### config.mk
export PLATFORM = asap7
export DESIGN_NAME = polynomial_tap_writer
export DESIGN_NICKNAME = d
export VERILOG_FILES = /design/src/rtl/polynomial_pkg.sv /design/src/rtl/polynomial_tap_bank.sv /design/src/rtl/polynomial_tap_writer.sv
export SDC_FILE = /design/constraint.sdc
export NUM_CORES = 1
export LEC_CHECK = 0
export ABC_AREA = 1
export BUFFER_PORTS_ARGS = -buffer_cell BUFx3_ASAP7_75t_R
export CAP_MARGIN = 0
export CORE_ASPECT_RATIO = 0.5
export CORE_UTILIZATION = 45
export CORNER = TC
export DETAILED_ROUTE_END_ITERATION = 6
export MAX_ROUTING_LAYER = M5
export PLACE_DENSITY_LB_ADDON = 0.2
export SYNTH_ARGS = -nofsm -noshare
export SYNTH_HDL_FRONTEND = slang
export SYNTH_SLANG_ARGS = --single-unit
### constraint.sdc
# times in ps, capacitances in fF
create_clock -name clk -period 460 [get_ports clk]
set_input_delay 46 -clock clk [delete_from_list [all_inputs] [get_ports clk]]
set_output_delay 46 -clock clk [all_outputs]
set_load 1 [all_outputs]
### src/rtl/polynomial_pkg.sv
// rtl/polynomial_pkg.sv - shared float and tap-writer types for the polynomial estimator
package polynomial_pkg;

    localparam int C_FP_DWIDTH = 32;

    typedef logic [C_FP_DWIDTH-1:0] float_t;

    localparam float_t C_FP_ZERO = '0;

    typedef enum logic [1:0] {
        SM_LOAD      = 2'd0,
        SM_DISCARD   = 2'd1,
        SM_WAIT_SWAP = 2'd2
    } state_t;

endpackage

### src/rtl/polynomial_tap_bank.sv
// rtl/polynomial_tap_bank.sv - shadow/active tap register banks with atomic commit
module polynomial_tap_bank
    import polynomial_pkg::*;
#(
    parameter int G_POLY_ORDER = 5,
    localparam int IW = $clog2(G_POLY_ORDER)
) (
    input  logic          clk,
    input  logic          rst_n,
    input  logic          wr_en_i,
    input  logic [IW-1:0] wr_idx_i,
    input  float_t        wr_data_i,
    input  logic          commit_i,
    output float_t        active_o [G_POLY_ORDER]
);

    float_t shadow_q [G_POLY_ORDER];
    float_t active_q [G_POLY_ORDER];

    always_ff @(posedge clk or negedge rst_n) begin
        if (!rst_n) begin
            for (int i = 0; i < G_POLY_ORDER; i++) begin
                shadow_q[i] <= C_FP_ZERO;
            end
        end else if (wr_en_i) begin
            shadow_q[wr_idx_i] <= wr_data_i;
        end
    end

    // Whole-bank copy in one edge so the estimator never sees a mixed set.
    always_ff @(posedge clk or negedge rst_n) begin
        if (!rst_n) begin
            for (int i = 0; i < G_POLY_ORDER; i++) begin
                active_q[i] <= C_FP_ZERO;
            end
        end else if (commit_i) begin
            active_q <= shadow_q;
        end
    end

    assign active_o = active_q;

endmodule

### src/rtl/polynomial_tap_writer.sv
// rtl/polynomial_tap_writer.sv - framed tap loader that commits complete sets while the estimator is idle
module polynomial_tap_writer
    import polynomial_pkg::*;
#(
    parameter int G_POLY_ORDER = 5
) (
    input  logic        clk,
    input  logic        reset,
    input  logic        enable,
    input  float_t      tap_din,
    input  logic        tap_din_valid,
    input  logic        tap_din_last,
    output logic        tap_din_ready,
    input  logic        swap_allow,
    output float_t      taps_out [G_POLY_ORDER],
    output logic        taps_update,
    output logic        err_short,
    output logic        err_long,
    output logic [15:0] sets_loaded
);

    localparam int            IW       = $clog2(G_POLY_ORDER);
    localparam logic [IW-1:0] LAST_IDX = IW'(G_POLY_ORDER - 1);

    state_t        state_q, state_d;
    logic [IW-1:0] idx_q, idx_d;
    logic          ready_q, ready_d;
    logic          upd_q, upd_d;
    logic          es_q, es_d;
    logic          el_q, el_d;
    logic [15:0]   sets_q, sets_d;
    logic          wr_en;
    logic          commit;
    logic          xfer;

    assign xfer = tap_din_valid & ready_q;

    always_comb begin
        state_d = state_q;
        idx_d   = idx_q;
        upd_d   = 1'b0;
        es_d    = 1'b0;
        el_d    = 1'b0;
        sets_d  = sets_q;
        wr_en   = 1'b0;
        commit  = 1'b0;
        if (!enable) begin
            state_d = SM_LOAD;
            idx_d   = '0;
        end else begin
            unique case (state_q)
                SM_LOAD: begin
                    if (xfer) begin
                        wr_en = 1'b1;
                        if (idx_q == LAST_IDX) begin
                            idx_d = '0;
                            if (tap_din_last) begin
                                state_d = SM_WAIT_SWAP;
                            end else begin
                                el_d    = 1'b1;
                                state_d = SM_DISCARD;
                            end
                        end else if (tap_din_last) begin
                            es_d  = 1'b1;
                            idx_d = '0;
                        end else begin
                            idx_d = idx_q + IW'(1);
                        end
                    end
                end
                SM_DISCARD: begin
                    idx_d = '0;
                    if (xfer && tap_din_last) begin
                        state_d = SM_LOAD;
                    end
                end
                SM_WAIT_SWAP: begin
                    if (swap_allow) begin
                        commit  = 1'b1;
                        upd_d   = 1'b1;
                        sets_d  = sets_q + 16'd1;
                        idx_d   = '0;
                        state_d = SM_LOAD;
                    end
                end
                default: begin
                    state_d = SM_LOAD;
                    idx_d   = '0;
                end
            endcase
        end
        // Ready is registered from the next state so it drops the cycle the set completes.
        ready_d = enable && (state_d != SM_WAIT_SWAP);
    end

    always_ff @(posedge clk or negedge reset) begin
        if (!reset) begin
            state_q <= SM_LOAD;
            idx_q   <= '0;
            ready_q <= 1'b0;
            upd_q   <= 1'b0;
            es_q    <= 1'b0;
            el_q    <= 1'b0;
            sets_q  <= 16'd0;
        end else begin
            state_q <= state_d;
            idx_q   <= idx_d;
            ready_q <= ready_d;
            upd_q   <= upd_d;
            es_q    <= es_d;
            el_q    <= el_d;
            sets_q  <= sets_d;
        end
    end

    polynomial_tap_bank #(
        .G_POLY_ORDER (G_POLY_ORDER)
    ) u_bank (
        .clk       (clk),
        .rst_n     (reset),
        .wr_en_i   (wr_en),
        .wr_idx_i  (idx_q),
        .wr_data_i (tap_din),
        .commit_i  (commit),
        .active_o  (taps_out)
    );

    assign tap_din_ready = ready_q;
    assign taps_update   = upd_q;
    assign err_short     = es_q;
    assign err_long      = el_q;
    assign sets_loaded   = sets_q;

endmodule

# Yosys cells after proc, flatten, opt, wreduce, memory -nomap -nowiden
# Index checks and enable logic that the tools add are counted.
# classes
addsub,2
n_lt_le_gt_ge,2
n_eq_ne,6
n_mux,32
bitwise,2
reduce_logical,6
# ops
op,count
$bwmux W160,1
$demux W32 S3,1
$mux W32,1
$add A16 B1 Y16 const B,1
$mux W1,16
$mux W3,5
$mux W2,6
$ne A3 B3 Y1 const B,2
$pmux W2 S3,1
$pmux W3 S2,1
$ge A4 B4 Y1 const B,1
$lt A4 B1 Y1 const B,1
$not A3 Y4,1
$add A3 B1 Y3 const B,1
$eq A3 B3 Y1 const B,1
$logic_and A1 B1 Y1,3
$reduce_and A3 Y1,1
$eq A2 B1 Y1 const B,1
$eq A2 B2 Y1 const B,1
$logic_not A2 Y1,1
$ne A2 B2 Y1 const B,1
$reduce_and A2 Y1,1
$and A1 B1 Y1,1
# word_totals
reg_bits,345
output_inout_bits,180
wordCells,67

# Logic depth before layout (Yosys ltp)
# Gate-level depths: netlist of run 1.
# depth
depth_word,7
ltp_mapped,8
mapped_depth_nobuf,7

# Cells and area by module
# A second synthesis of run 1 with hierarchy kept.
# hier_totals
cells_unflattened,1725
hier_area_um2,254.056
# modules_own_cells
module,instances,cells_per_inst,area_each_um2
polynomial_tap_bank,1,1590,234.257
polynomial_tap_writer,1,135,19.800

# Worst setup path after synthesis of run 1
# No wires, ideal clock.
# synth_timing
path_type,reg-to-reg
startpoint,register state_q[0]
endpoint,register u_bank.shadow_q[24] (netlist bit)
arrival_time_ps,252.1
t_required_ps,441.2
setup_slack_ps,189.1
path_stages_with_launch,9
n_path_buf,2
period_less_slack_ps,270.9
cell_sequence,DFFASRHQNx1 > NAND2x2 > NOR2x2 > NAND2x2 > NOR2x2 > BUFx6f > BUFx6f > NOR2x1 > AO21x2
# synth_via
elab_chain_len,3
# synth_rtl
element,line,source
start: declaration,polynomial_tap_writer.sv:25,"state_t state_q, state_d;"
start signal: assignment,polynomial_tap_writer.sv:106,state_q <= state_d;
$logic_not A2 Y1,polynomial_tap_writer.sv:51,unique case (state_q)
$mux W1,polynomial_tap_writer.sv:51,
$mux W1,polynomial_tap_writer.sv:47,if (!enable) begin
end signal: indexed assignment,polynomial_tap_bank.sv:26,shadow_q[wr_idx_i] <= wr_data_i;
end: declaration,polynomial_tap_bank.sv:17,float_t shadow_q [G_POLY_ORDER];
# No other way between the ends.
# A chain may end at the register's enable or synchronous reset.

# Worst setup path after layout of run 1
# layout_timing
startpoint,register state_q[0]
endpoint,"register u_bank.active_q, in the netlist u_bank.active_o[139]"
# layout_via
elab_chain_len,3
# layout_rtl
element,line,source
$eq A2 B2 Y1,polynomial_tap_writer.sv:51,
$mux W1,polynomial_tap_writer.sv:51,
$mux W1,polynomial_tap_writer.sv:47,
net commit,polynomial_tap_writer.sv:33,logic commit;
end signal: assignment,polynomial_tap_bank.sv:37,active_q <= shadow_q;
end: declaration,polynomial_tap_bank.sv:18,float_t active_q [G_POLY_ORDER];
# The timed path passes the listed nets, and every way through them passes these cells.

==> out/results.ini, run 1 <==
[outcome]
run_status = finished clean

[clock_tree]
cts_root_buf = BUFx8
cts_sinks = 345
cts_setup_buffers = 0
clk_path_buf_depth = 3
cts_tree = built
cts_hold_buf = 88
numCtsBuffers = 18
cts-htree-levels = 1
clkLatencyLatePin_ps = 90
path_clk_slew_ps = 20

[timing]
tns_ps = 0
finalCritPeriodShare_pct = 81.6
slew_violations = 0
setup_viol = 0
fin_crit_ps = 376
max_freq_ghz = 2.66
worstMarginPinSlew_ps = 216
clock_skew_ps = 10.6
finalHoldViolCount = 0
slew_headroom_pct = 32.5
rsz0062_at_grt = no

[finish]
final_layout_size_suffix_gt1_share_pct = 20.8
diodes = 0
nets = 1998
syn2layout_area_growth_pct = 21.4
fin_cells = 2112
most-common-layout-cells = DFFASRHQNx1 (345), TIEHIx1 (345), NOR2x1 (336), AO21x1 (303), BUFx3 (224)

[critical_path]
cp.required_ps = 537
start_kind = flop
cp_max_fo = 68
worstPathArrival_ps = 452
startpoint = state_q[0]$_DFF_PN0_
timing.rr.start = state_q[0]$_DFF_PN0_
end_kind = flop
criticalPathCategory = reg -> reg

[route]
vias_per_cell = 6.36
drcViolationCount = 0
routedWlPerCell_um = 1.97
drt_iter0_drc = 250
num_vias = 13400
dr.pass1.iters = 4
ant_nets = 0
finalWirelength_um = 4170

[grt]
grt_max_degree = 87
grt_pass1_wl_um = 6560
gr-total-overflow = 0
gr-usage-all-layers_pct = 11.5
grt_pass1_vias = 12300

[job]
cap_violations = 0

[logic_synthesis]
ys_ff_latch = 345
yosysWarnings = 1
netlist_instances = 1334
synth_area_um2 = 214
synth_cell_types = 28
ys_seq_area_share_pct = 61.0
avgSynthCellArea_um2 = 0.161

[min_path]
hold_path_class = in -> reg
hp-start = tap_din_last

[placed_design]
placed_cells_incl_taps = 1991
place_hpwl_um = 2740
port_buffers = 217
gp_congestion = 0.598

[floorplanning]
num_io_pins = 218
die_w_um = 32.9
start_util_pct = 46.0
die_h_um = 17.4
dieArea_um2 = 573
core_area_um2 = 466
rows = 56

[power_and_ir_drop]
ir_drop_v = 0.00278
p_leak_nw = 203
p_per_area_nw_per_um2 = 6420

[flip-flops by register name, indices dropped and copies added, names as in the netlist]
signal,cells
err_long,1
taps_update,1
tap_din_ready,1
u_bank.active_o,160
err_short,1
u_bank.shadow_q,160
idx_q,3
sets_loaded,16
state_q,2
[synthesized netlist by cell type]
master | number | area [um2]
BUFx6f | 25 | 3.65
INVx4 | 1 | 0.0875
TIEHIx1 | 1 | 0.0437
AO21x2 | 20 | 2.04
AO21x1 | 303 | 26.5
NAND2x2 | 4 | 0.583
NAND3x1 | 1 | 0.160
BUFx2 | 8 | 0.583
NOR3x2 | 1 | 0.292
OR5x1 | 1 | 0.117
AND4x1 | 1 | 0.102
NOR2x2 | 7 | 1.02
NOR3x1 | 1 | 0.160
XOR2x2 | 10 | 1.60
NAND2x1 | 14 | 1.22
OAI21x1 | 7 | 0.816
BUFx12f | 11 | 2.89
AND2x2 | 2 | 0.175
BUFx3 | 22 | 1.92
AOI21x1 | 3 | 0.350
INVx2 | 1 | 0.0583
NOR2x1 | 336 | 29.4
DFFASRHQNx1 | 345 | 131
OR3x1 | 5 | 0.437
OA21x2 | 4 | 0.408
AND3x1 | 6 | 0.525
INVx1 | 193 | 8.44
OR2x2 | 1 | 0.0875
[report_power, final]
part	switching (W)	internal, W
Sequential	0.0000772	0.000763
Combinational	0.000109	0.000120
Clock	0.000308	0.000295
Total	0.000494	0.00118
[worst paths after layout]
check,slack (ps),depth (start not counted),end
max in group asynchronous,362,4,u_bank.shadow_q[136]$_DFFE_PN0P_
min in group asynchronous,14,4,u_bank.shadow_q[148]$_DFFE_PN0P_
worst max-delay path,84,6,u_bank.active_o[139]$_DFFE_PN0P_
worst min register to register,64,1,sets_loaded[11]$_DFFE_PN0P_
worst min-delay path,4,5,state_q[0]$_DFF_PN0_
worst max register to register,84,6,u_bank.active_o[139]$_DFFE_PN0P_
[worst max-delay path: stages (launching register included)]
cell	delay (ps)
DFFASRHQNx1	77
NAND2x2	33
NOR3x2	42
INVx11	46
BUFx6f	58
NOR2x1	24
AO21x1	26
[cell type report]
cell class	count	area [um2]
flip-flops and latches	345	131
tie cells	345	15.1
clock inverters	9	0.948
multi-input cells	727	66.0
inverters	195	8.69
well taps	141	4.11
fillers	2490	206
repair buffers	328	28.5
clock buffers	22	6.21
[cells by family after synthesis]
kind of cell,after synthesis,synth area share (%)
compound gates,337,14.0
flops,345,61.0
buf+inv,261,8.22
simple gates,380,16.0
xor+xnor,10,0.748
other cells,1,0.0204
[per-layer routing]
| metal | global-route usage [%] | up-vias | wire, um |
|---|---|---|---|
| M3 | 18.6 | 667 | 2120 |
| M6 | - | 0 | 0 |
| M5 | 2.41 | 0 | 206 |
| M4 | 1.47 | 235 | 277 |
| M2 | 20.6 | 7515 | 1560 |
| M7 | - | - | 0 |
| M1 | - | 5011 | - |
[per-stage QoR]
step	setup slack [ps]	area, um2	hold WS (ps)	power, W	utilization [%]
after floorplan	189	230	24.8	0.00102	-
after global placement	109	246	57.5	0.00107	52.9
after detailed placement	100	246	59.1	0.00107	52.9
after CTS	98.1	260	0.161	0.00168	55.8
after global routing	73.4	260	1.65	0.00172	55.8
final	84.5	260	4.21	0.00167	55.8
No activity file was read; power rests on OpenSTA's default activity.
==> inputs of run 2 (changes only) <==
--- a/config.mk
+++ b/config.mk
@@ -5,7 +5,7 @@
 export SDC_FILE = /design/constraint.sdc
 export NUM_CORES = 1
 export LEC_CHECK = 0
-export ABC_AREA = 1
+export ABC_AREA = 0
 export BUFFER_PORTS_ARGS = -buffer_cell BUFx3_ASAP7_75t_R
 export CAP_MARGIN = 0
 export CORE_ASPECT_RATIO = 0.5
==> constraint.sdc (replaced) <==
# times in ps, capacitances in fF
create_clock -name clk -period 329 [get_ports clk]
set_input_delay 32.9 -clock clk [delete_from_list [all_inputs] [get_ports clk]]
set_output_delay 32.9 -clock clk [all_outputs]
set_load 1 [all_outputs]
==> run 2 against run 1 <==
Against the previous run:
- sequential share of layout area down 1.9 points
- critical path depth down 1
- combinational power down 11%
- global-route usage up 1.3 points
- power up 17%
- routed wire length up 16%
- cell area up 3.8%
==> out/results.ini, run 2 <==
[clock_tree]
cts_sinks = 345  ; unchanged
clkLatencyLatePin_ps = 88  ; -2 ps
cts_root_buf = BUFx8
cts-htree-levels = 1  ; unchanged
path_clk_slew_ps = 19  ; -2 ps
numCtsBuffers = 18  ; unchanged
clk_path_buf_depth = 3  ; unchanged
cts_tree = built

[finish]
seq_area_um2 = 131  ; unchanged
nets = 2107  ; +5.5%
final_util_pct = 56.3  ; +0.44 points
fin_cells = 2224  ; +5.3%
syn2layout_area_growth_pct = 22.7
most-common-layout-cells = DFFASRHQNx1 (345), TIEHIx1 (345), INVx1 (285), BUFx3 (252), OA21x2 (225)
diodes = 0  ; unchanged
fillerInstances = 2624  ; +5.4%
multi_input_area_um2 = 69.3  ; +4.9%
final_layout_size_suffix_gt1_share_pct = 31.2  ; +10 points

[placed_design]
port_buffers = 217  ; unchanged
dp_slack_ps = 42.8  ; -57.7 ps
gp_congestion = 0.599  ; about the same
place_hpwl_um = 3260  ; +19%
placed_cells_incl_taps = 2105  ; +5.7%

[critical_path]
end_kind = flop
crit_slowest_cell = AND5x2
max_stage_delay_ps = 73  ; -4 ps
crit_family = simple AND/OR/NAND/NOR gates
crit_chain = INVx2 > AND5x2 > BUFx6f > AND3x1 > AO21x2
criticalPathCategory = reg -> reg
worstPathArrival_ps = 366  ; -87 ps
cp_max_fo = 37  ; -46%
cp.required_ps = 395  ; -142 ps
crit_buf_inv = 2  ; unchanged
start_kind = flop

[timing]
clock_skew_ps = 9.37  ; -1.24 ps
finalHoldViolCount = 0  ; unchanged
slew_violations = 0  ; unchanged
setup_slack_ps = 28.8  ; -55.6 ps
slew_headroom_pct = 54.4  ; +22 points
rsz0062_at_grt = no
worstMarginPinSlew_ps = 146  ; -70.2 ps
tns_ps = 0  ; unchanged
fin_crit_ps = 300  ; -75.4 ps
setup_viol = 0  ; unchanged
finalCritPeriodShare_pct = 91.2  ; +9.6 points
max_freq_ghz = 3.33  ; +25%

[route]
routedWlPerCell_um = 2.18  ; +10%
finalWirelength_um = 4840  ; +16%
vias_per_cell = 6.69  ; +5.2%
m2Wirelength_um = 1770  ; +13%
dr.pass1.iters = 4  ; unchanged
num_vias = 14900  ; +11%
wl_m3_um = 2390  ; +13%
drt_iter0_drc = 444  ; +78%
ant_nets = 0  ; unchanged
drcViolationCount = 0  ; unchanged
wl_m4_um = 464  ; +68%

[logic_synthesis]
ys_ff_latch = 345  ; unchanged
synthTopCellsByCount = DFFASRHQNx1 (345), INVx1 (285), OA21x2 (225)
avgSynthCellArea_um2 = 0.153  ; -4.5%
yosysTopAreaCell = DFFASRHQNx1
ys_seq_area_share_pct = 59.4  ; -1.6 points
ys_top_cells_by_area = DFFASRHQNx1 (59%), OA21x2 (10%), NAND2x1 (7.8%)
synth_flop_cell = DFFASRHQNx1
synth_area_um2 = 220  ; +2.7%
netlist_instances = 1435  ; +7.6%
synth_cell_types = 34  ; +21%
synth_top_area_share_pct = 59.4  ; -1.6 points
yosysMostFrequentCell = DFFASRHQNx1
async_flop_share_pct = 100  ; unchanged
yosysWarnings = 1  ; unchanged

[power_and_ir_drop]
p_leak_nw = 228  ; +12%
p_comb_share_pct = 10.4  ; -3.3 points
net-switching-power_w = 0.000578  ; +17%
switching_share_pct = 29.6  ; +0.065 points
seq_power_share_pct = 45.6  ; -4.7 points
power_frac_clock_pct = 43.9  ; +7.9 points
internal-power_w = 0.00137  ; +17%
power_w = 0.00195  ; +17%
ir_drop_v = 0.00365  ; +31%
p_per_area_nw_per_um2 = 7230  ; +13%

[grt]
grt_pass1_vias = 13600  ; +9.8%
gr-total-overflow = 0  ; unchanged
gr-usage-all-layers_pct = 12.8  ; +1.3 points
grt_pass1_wl_um = 7360  ; +12%
grt_max_degree = 69  ; -21%

[floorplanning]
die_h_um = 17.6  ; +1.2%
start_util_pct = 45.9  ; -0.15 points
core_area_um2 = 480  ; +3.0%
rows = 57  ; +1.8%
die_w_um = 33.3  ; +1.3%
num_io_pins = 218  ; unchanged
dieArea_um2 = 587  ; +2.5%

[job]
cap_violations = 0  ; unchanged

[outcome]
run_status = finished clean

[min_path]
hold_path_class = in -> reg

==> run 2: worst register-to-register path: stages (launching register included) <==
cell and delay (ps):
DFFASRHQNx1 68, INVx2 19, AND5x2 73, BUFx6f 46
AND3x1 55, AO21x2 17
==> run 2: stage by stage <==
stage	cell area, um2	hold WS (ps)
final	270	7.10
after global routing	270	0.0382
after CTS	270	0.695
after detailed placement	257	40.6
after global placement	257	40.4
after floorplan	235	11.7
==> run 2: final cells by class <==
class | instances | share of cell area (%)
inverter | 286 | 4.63
multi-input combinational | 716 | 25.6
timing repair buffer | 357 | 11.6
tie | 345 | 5.58
sequential | 345 | 48.4
tap | 143 | 1.54
clock buffer | 29 | 2.57
clock inverter | 3 | 0.0863
==> run 2: layer usage <==
layer | vias to the layer above | share of wire, % | track usage [%]
M1 | 5385 | - | -
M2 | 8370 | 36 | 23.5
M3 | 902 | 49 | 20.3
M4 | 212 | 9.6 | 1.96
M5 | 0 | 4.6 | 2.43
M6 | 0 | 0 | -
M7 | - | 0 | -
==> run 2: what timing repair did <==
item	CTS	global route
endpoints found under the hold margin	271	1
setup buffers	0	0
hold buffers	86	1
==> run 2: power groups by stage <==
stage / Clock [W] / Combinational [W] / Sequential, W
3_3_place_gp: 0 / 0.000182 / 0.000913
3_5_place_dp: 0 / 0.000183 / 0.000913
2_1_floorplan: 0 / 0.000126 / 0.000908
5_1_grt: 0.000898 / 0.000217 / 0.000893
4_1_cts: 0.000866 / 0.000203 / 0.000893
6_report: 0.000858 / 0.000204 / 0.000891
==> run 2: worst paths after layout <==
kind                                                       from                              end  slack (ps)  depth (start not counted)
worst max register to register          tap_din_ready$_DFF_PN0_  u_bank.shadow_q[79]$_DFFE_PN0P_          29                          5
worst max-delay path                    tap_din_ready$_DFF_PN0_  u_bank.shadow_q[79]$_DFFE_PN0P_          29                          5
max in group asynchronous                                 reset  u_bank.active_o[41]$_DFFE_PN0P_         246                          5
worst min register to register  u_bank.shadow_q[51]$_DFFE_PN0P_  u_bank.active_o[51]$_DFFE_PN0P_          64                          2
worst min-delay path                                 tap_din[3]   u_bank.shadow_q[3]$_DFFE_PN0P_           7                          4
min in group asynchronous                                 reset  u_bank.active_o[93]$_DFFE_PN0P_          15                          5
==> run 2: kinds of logic (layout without fill, tap and decap cells) <==
logic type      count (synthesis)  count (layout)  share of synthesized area [%]
compound gates                396             396                           17.9
xor+xnor                       12              12                          0.900
buf+inv                       373             675                           9.15
flops                         345             345                           59.4
other cells                     1             345                         0.0199
simple gates                  308             308                           12.6
==> inputs of run 3 (changes only) <==
--- a/config.mk
+++ b/config.mk
@@ -8,8 +8,10 @@
 export ABC_AREA = 0
 export BUFFER_PORTS_ARGS = -buffer_cell BUFx3_ASAP7_75t_R
 export CAP_MARGIN = 0
+export CELL_PAD_IN_SITES_DETAIL_PLACEMENT = 1
+export CELL_PAD_IN_SITES_GLOBAL_PLACEMENT = 2
 export CORE_ASPECT_RATIO = 0.5
-export CORE_UTILIZATION = 45
+export CORE_UTILIZATION = 36
 export CORNER = TC
 export DETAILED_ROUTE_END_ITERATION = 6
 export MAX_ROUTING_LAYER = M5
==> run 3 against run 2 <==
Against the previous run:
- clock skew increased by 0.68 ps
- hold slack got worse by 5.1 ps
- maximum frequency decreased by 4.8%
- critical path depth grew 1
- sequential share of layout area decreased by 0.52 points
- count of clock-buffer cells in the layout up 1
- highest routed layer unchanged
==> out/results.ini, run 3 (synthesis results as in run 2) <==
[outcome]
run_status = finished clean

[finish]
fin_area_um2 = 273  ; +1.1%
diodes = 0  ; unchanged
nets = 2118  ; +0.52%
most-common-layout-cells = DFFASRHQNx1 (345), TIEHIx1 (345), INVx1 (285), BUFx3 (248), OA21x2 (225)
final_layout_size_suffix_gt1_share_pct = 31.6  ; +0.39 points
syn2layout_area_growth_pct = 24.1
seq_area_um2 = 131  ; unchanged
multi_input_area_um2 = 69.3  ; unchanged
fin_cells = 2254  ; +1.3%
fillerInstances = 3884  ; +48%

[route]
vias_per_cell = 6.62  ; -0.93%
m2Wirelength_um = 2140  ; +21%
wl_m3_um = 2560  ; +7.1%
routedWlPerCell_um = 2.32  ; +6.4%
ant_nets = 0  ; unchanged
finalWirelength_um = 5220  ; +7.9%
drt_iter0_drc = 303  ; -32%
num_vias = 14900  ; +0.41%
wl_m4_um = 307  ; -34%
drcViolationCount = 0  ; unchanged
dr.pass1.iters = 4  ; unchanged

[clock_tree]
numCtsBuffers = 19  ; +1
path_clk_slew_ps = 17  ; about the same
cts_root_buf = BUFx8
cts_sinks = 345  ; unchanged
cts-htree-levels = 1  ; unchanged
clk_path_buf_depth = 3  ; unchanged
clkLatencyLatePin_ps = 93  ; +5 ps
cts_tree = built
cts_setup_buffers = 0  ; unchanged

[critical_path]
crit_slowest_cell = DFFASRHQNx1
worstPathArrival_ps = 387  ; +21 ps
crit_family = simple AND/OR/NAND/NOR gates
crit_buf_inv = 2  ; unchanged
cp.required_ps = 401  ; +6 ps
start_kind = flop
end_kind = flop
cp_max_fo = 24  ; -35%
r2r_slack_ps = 14  ; -15 ps
max_stage_delay_ps = 78  ; +6 ps
criticalPathCategory = reg -> reg
crit_chain = AND2x4 > AND5x2 > NAND2x1 > BUFx3 > OA21x2 > BUFx2

[placed_design]
dpl_cell_area_um2 = 258  ; +0.41%
port_buffers = 217  ; unchanged
placed_cells_incl_taps = 2123  ; +0.86%
gp_congestion = 0.576  ; -3.9%
place_hpwl_um = 3560  ; +9.2%

[floorplanning]
core_area_um2 = 604  ; +26%
die_h_um = 19.5  ; +10%
num_io_pins = 218  ; unchanged
rows = 64  ; +12%
dieArea_um2 = 721  ; +23%
die_w_um = 37.0  ; +11%
start_util_pct = 36.5  ; -9.4 points

[power_and_ir_drop]
p_leak_nw = 232  ; +2.1%
ir_drop_v = 0.00369  ; +1.3%
p_per_area_nw_per_um2 = 7460  ; +3.2%
power_w = 0.00204  ; +4.3%

[grt]
gr-usage-all-layers_pct = 11.3  ; -1.5 points
grt_pass1_vias = 14100  ; +4.2%
gr-total-overflow = 0  ; unchanged
grt_pass1_wl_um = 7960  ; +8.1%
grt_max_degree = 110  ; +59%

[timing]
finalHoldViolCount = 0  ; unchanged
rsz0062_at_grt = no
setup_viol = 0  ; unchanged
worstMarginPinSlew_ps = 284  ; +138 ps
finalCritPeriodShare_pct = 95.8  ; +4.6 points
max_freq_ghz = 3.17  ; -4.8%
fin_crit_ps = 315  ; +15.1 ps
clock_skew_ps = 10.1  ; +0.684 ps
slew_headroom_pct = 11.3  ; -43 points
tns_ps = 0  ; unchanged
slew_violations = 0  ; unchanged

[job]
cap_violations = 0  ; unchanged

[min_path]
hold_path_class = in -> async

==> run 3: what timing repair did <==
| item | 4_1_cts | 5_1_grt |
|---|---|---|
| hold buffers | 94 | 3 |
| endpoints found under the hold margin | 276 | 4 |
| setup endpoints to repair | 0 | 0 |
==> run 3: report_power, final <==
part           total (W)  leakage, nW  internal (W)  switching (W)
clock network   0.000943         12.4      0.000491       0.000452
registers       0.000892         53.1      0.000850      0.0000414
logic           0.000204          167     0.0000848       0.000119
total            0.00204          232       0.00143       0.000612
==> run 3: final cells by class <==
class	instances	area share [%]
Sequential cell	345	47.9
Clock buffer	30	2.78
Tie cell	345	5.52
Tap cell	161	1.72
Clock inverter	4	0.272
Multi-Input combinational cell	716	25.4
Timing Repair Buffer	367	11.9
Inverter	286	4.58
==> run 3: path summary, 6_finish.rpt <==
check | from | to | cells after the start
worst max register to register | state_q[1]$_DFF_PN0_ | u_bank.shadow_q[32]$_DFFE_PN0P_ | 6
worst max-delay path | state_q[1]$_DFF_PN0_ | u_bank.shadow_q[32]$_DFFE_PN0P_ | 6
min in group clk | tap_din[27] | u_bank.shadow_q[155]$_DFFE_PN0P_ | 4
worst min register to register | u_bank.shadow_q[89]$_DFFE_PN0P_ | u_bank.active_o[89]$_DFFE_PN0P_ | 2
max in group asynchronous | reset | u_bank.active_o[116]$_DFFE_PN0P_ | 4
worst min-delay path | reset | sets_loaded[10]$_DFFE_PN0P_ | 4
==> run 3: metal layers <==
layer	up-vias	global-route usage [%]	part of all wire, %
M1	5411	-	-
M2	8646	21.1	41
M3	661	17.9	49
M4	212	1.59	5.9
M5	0	1.98	4.1
M6	0	-	0
M7	-	-	0
==> run 3: metrics by stage <==
step	utilization (%)	hold WS (ps)	worst slack, ps
3_3_place_gp	42.7	46.3	27.0
4_1_cts	45.2	0.115	11.2
3_5_place_dp	42.7	49.2	24.5
6_report	45.3	1.95	13.7
5_1_grt	45.3	0.352	2.17
2_1_floorplan	-	11.7	66.6
==> run 3: worst register-to-register path, stage delays in order, from the launching register on <==
cell and delay [ps]:
DFFASRHQNx1 78, AND2x4 31, AND5x2 51, NAND2x1 34, BUFx3 49, OA21x2 37, BUFx2 18
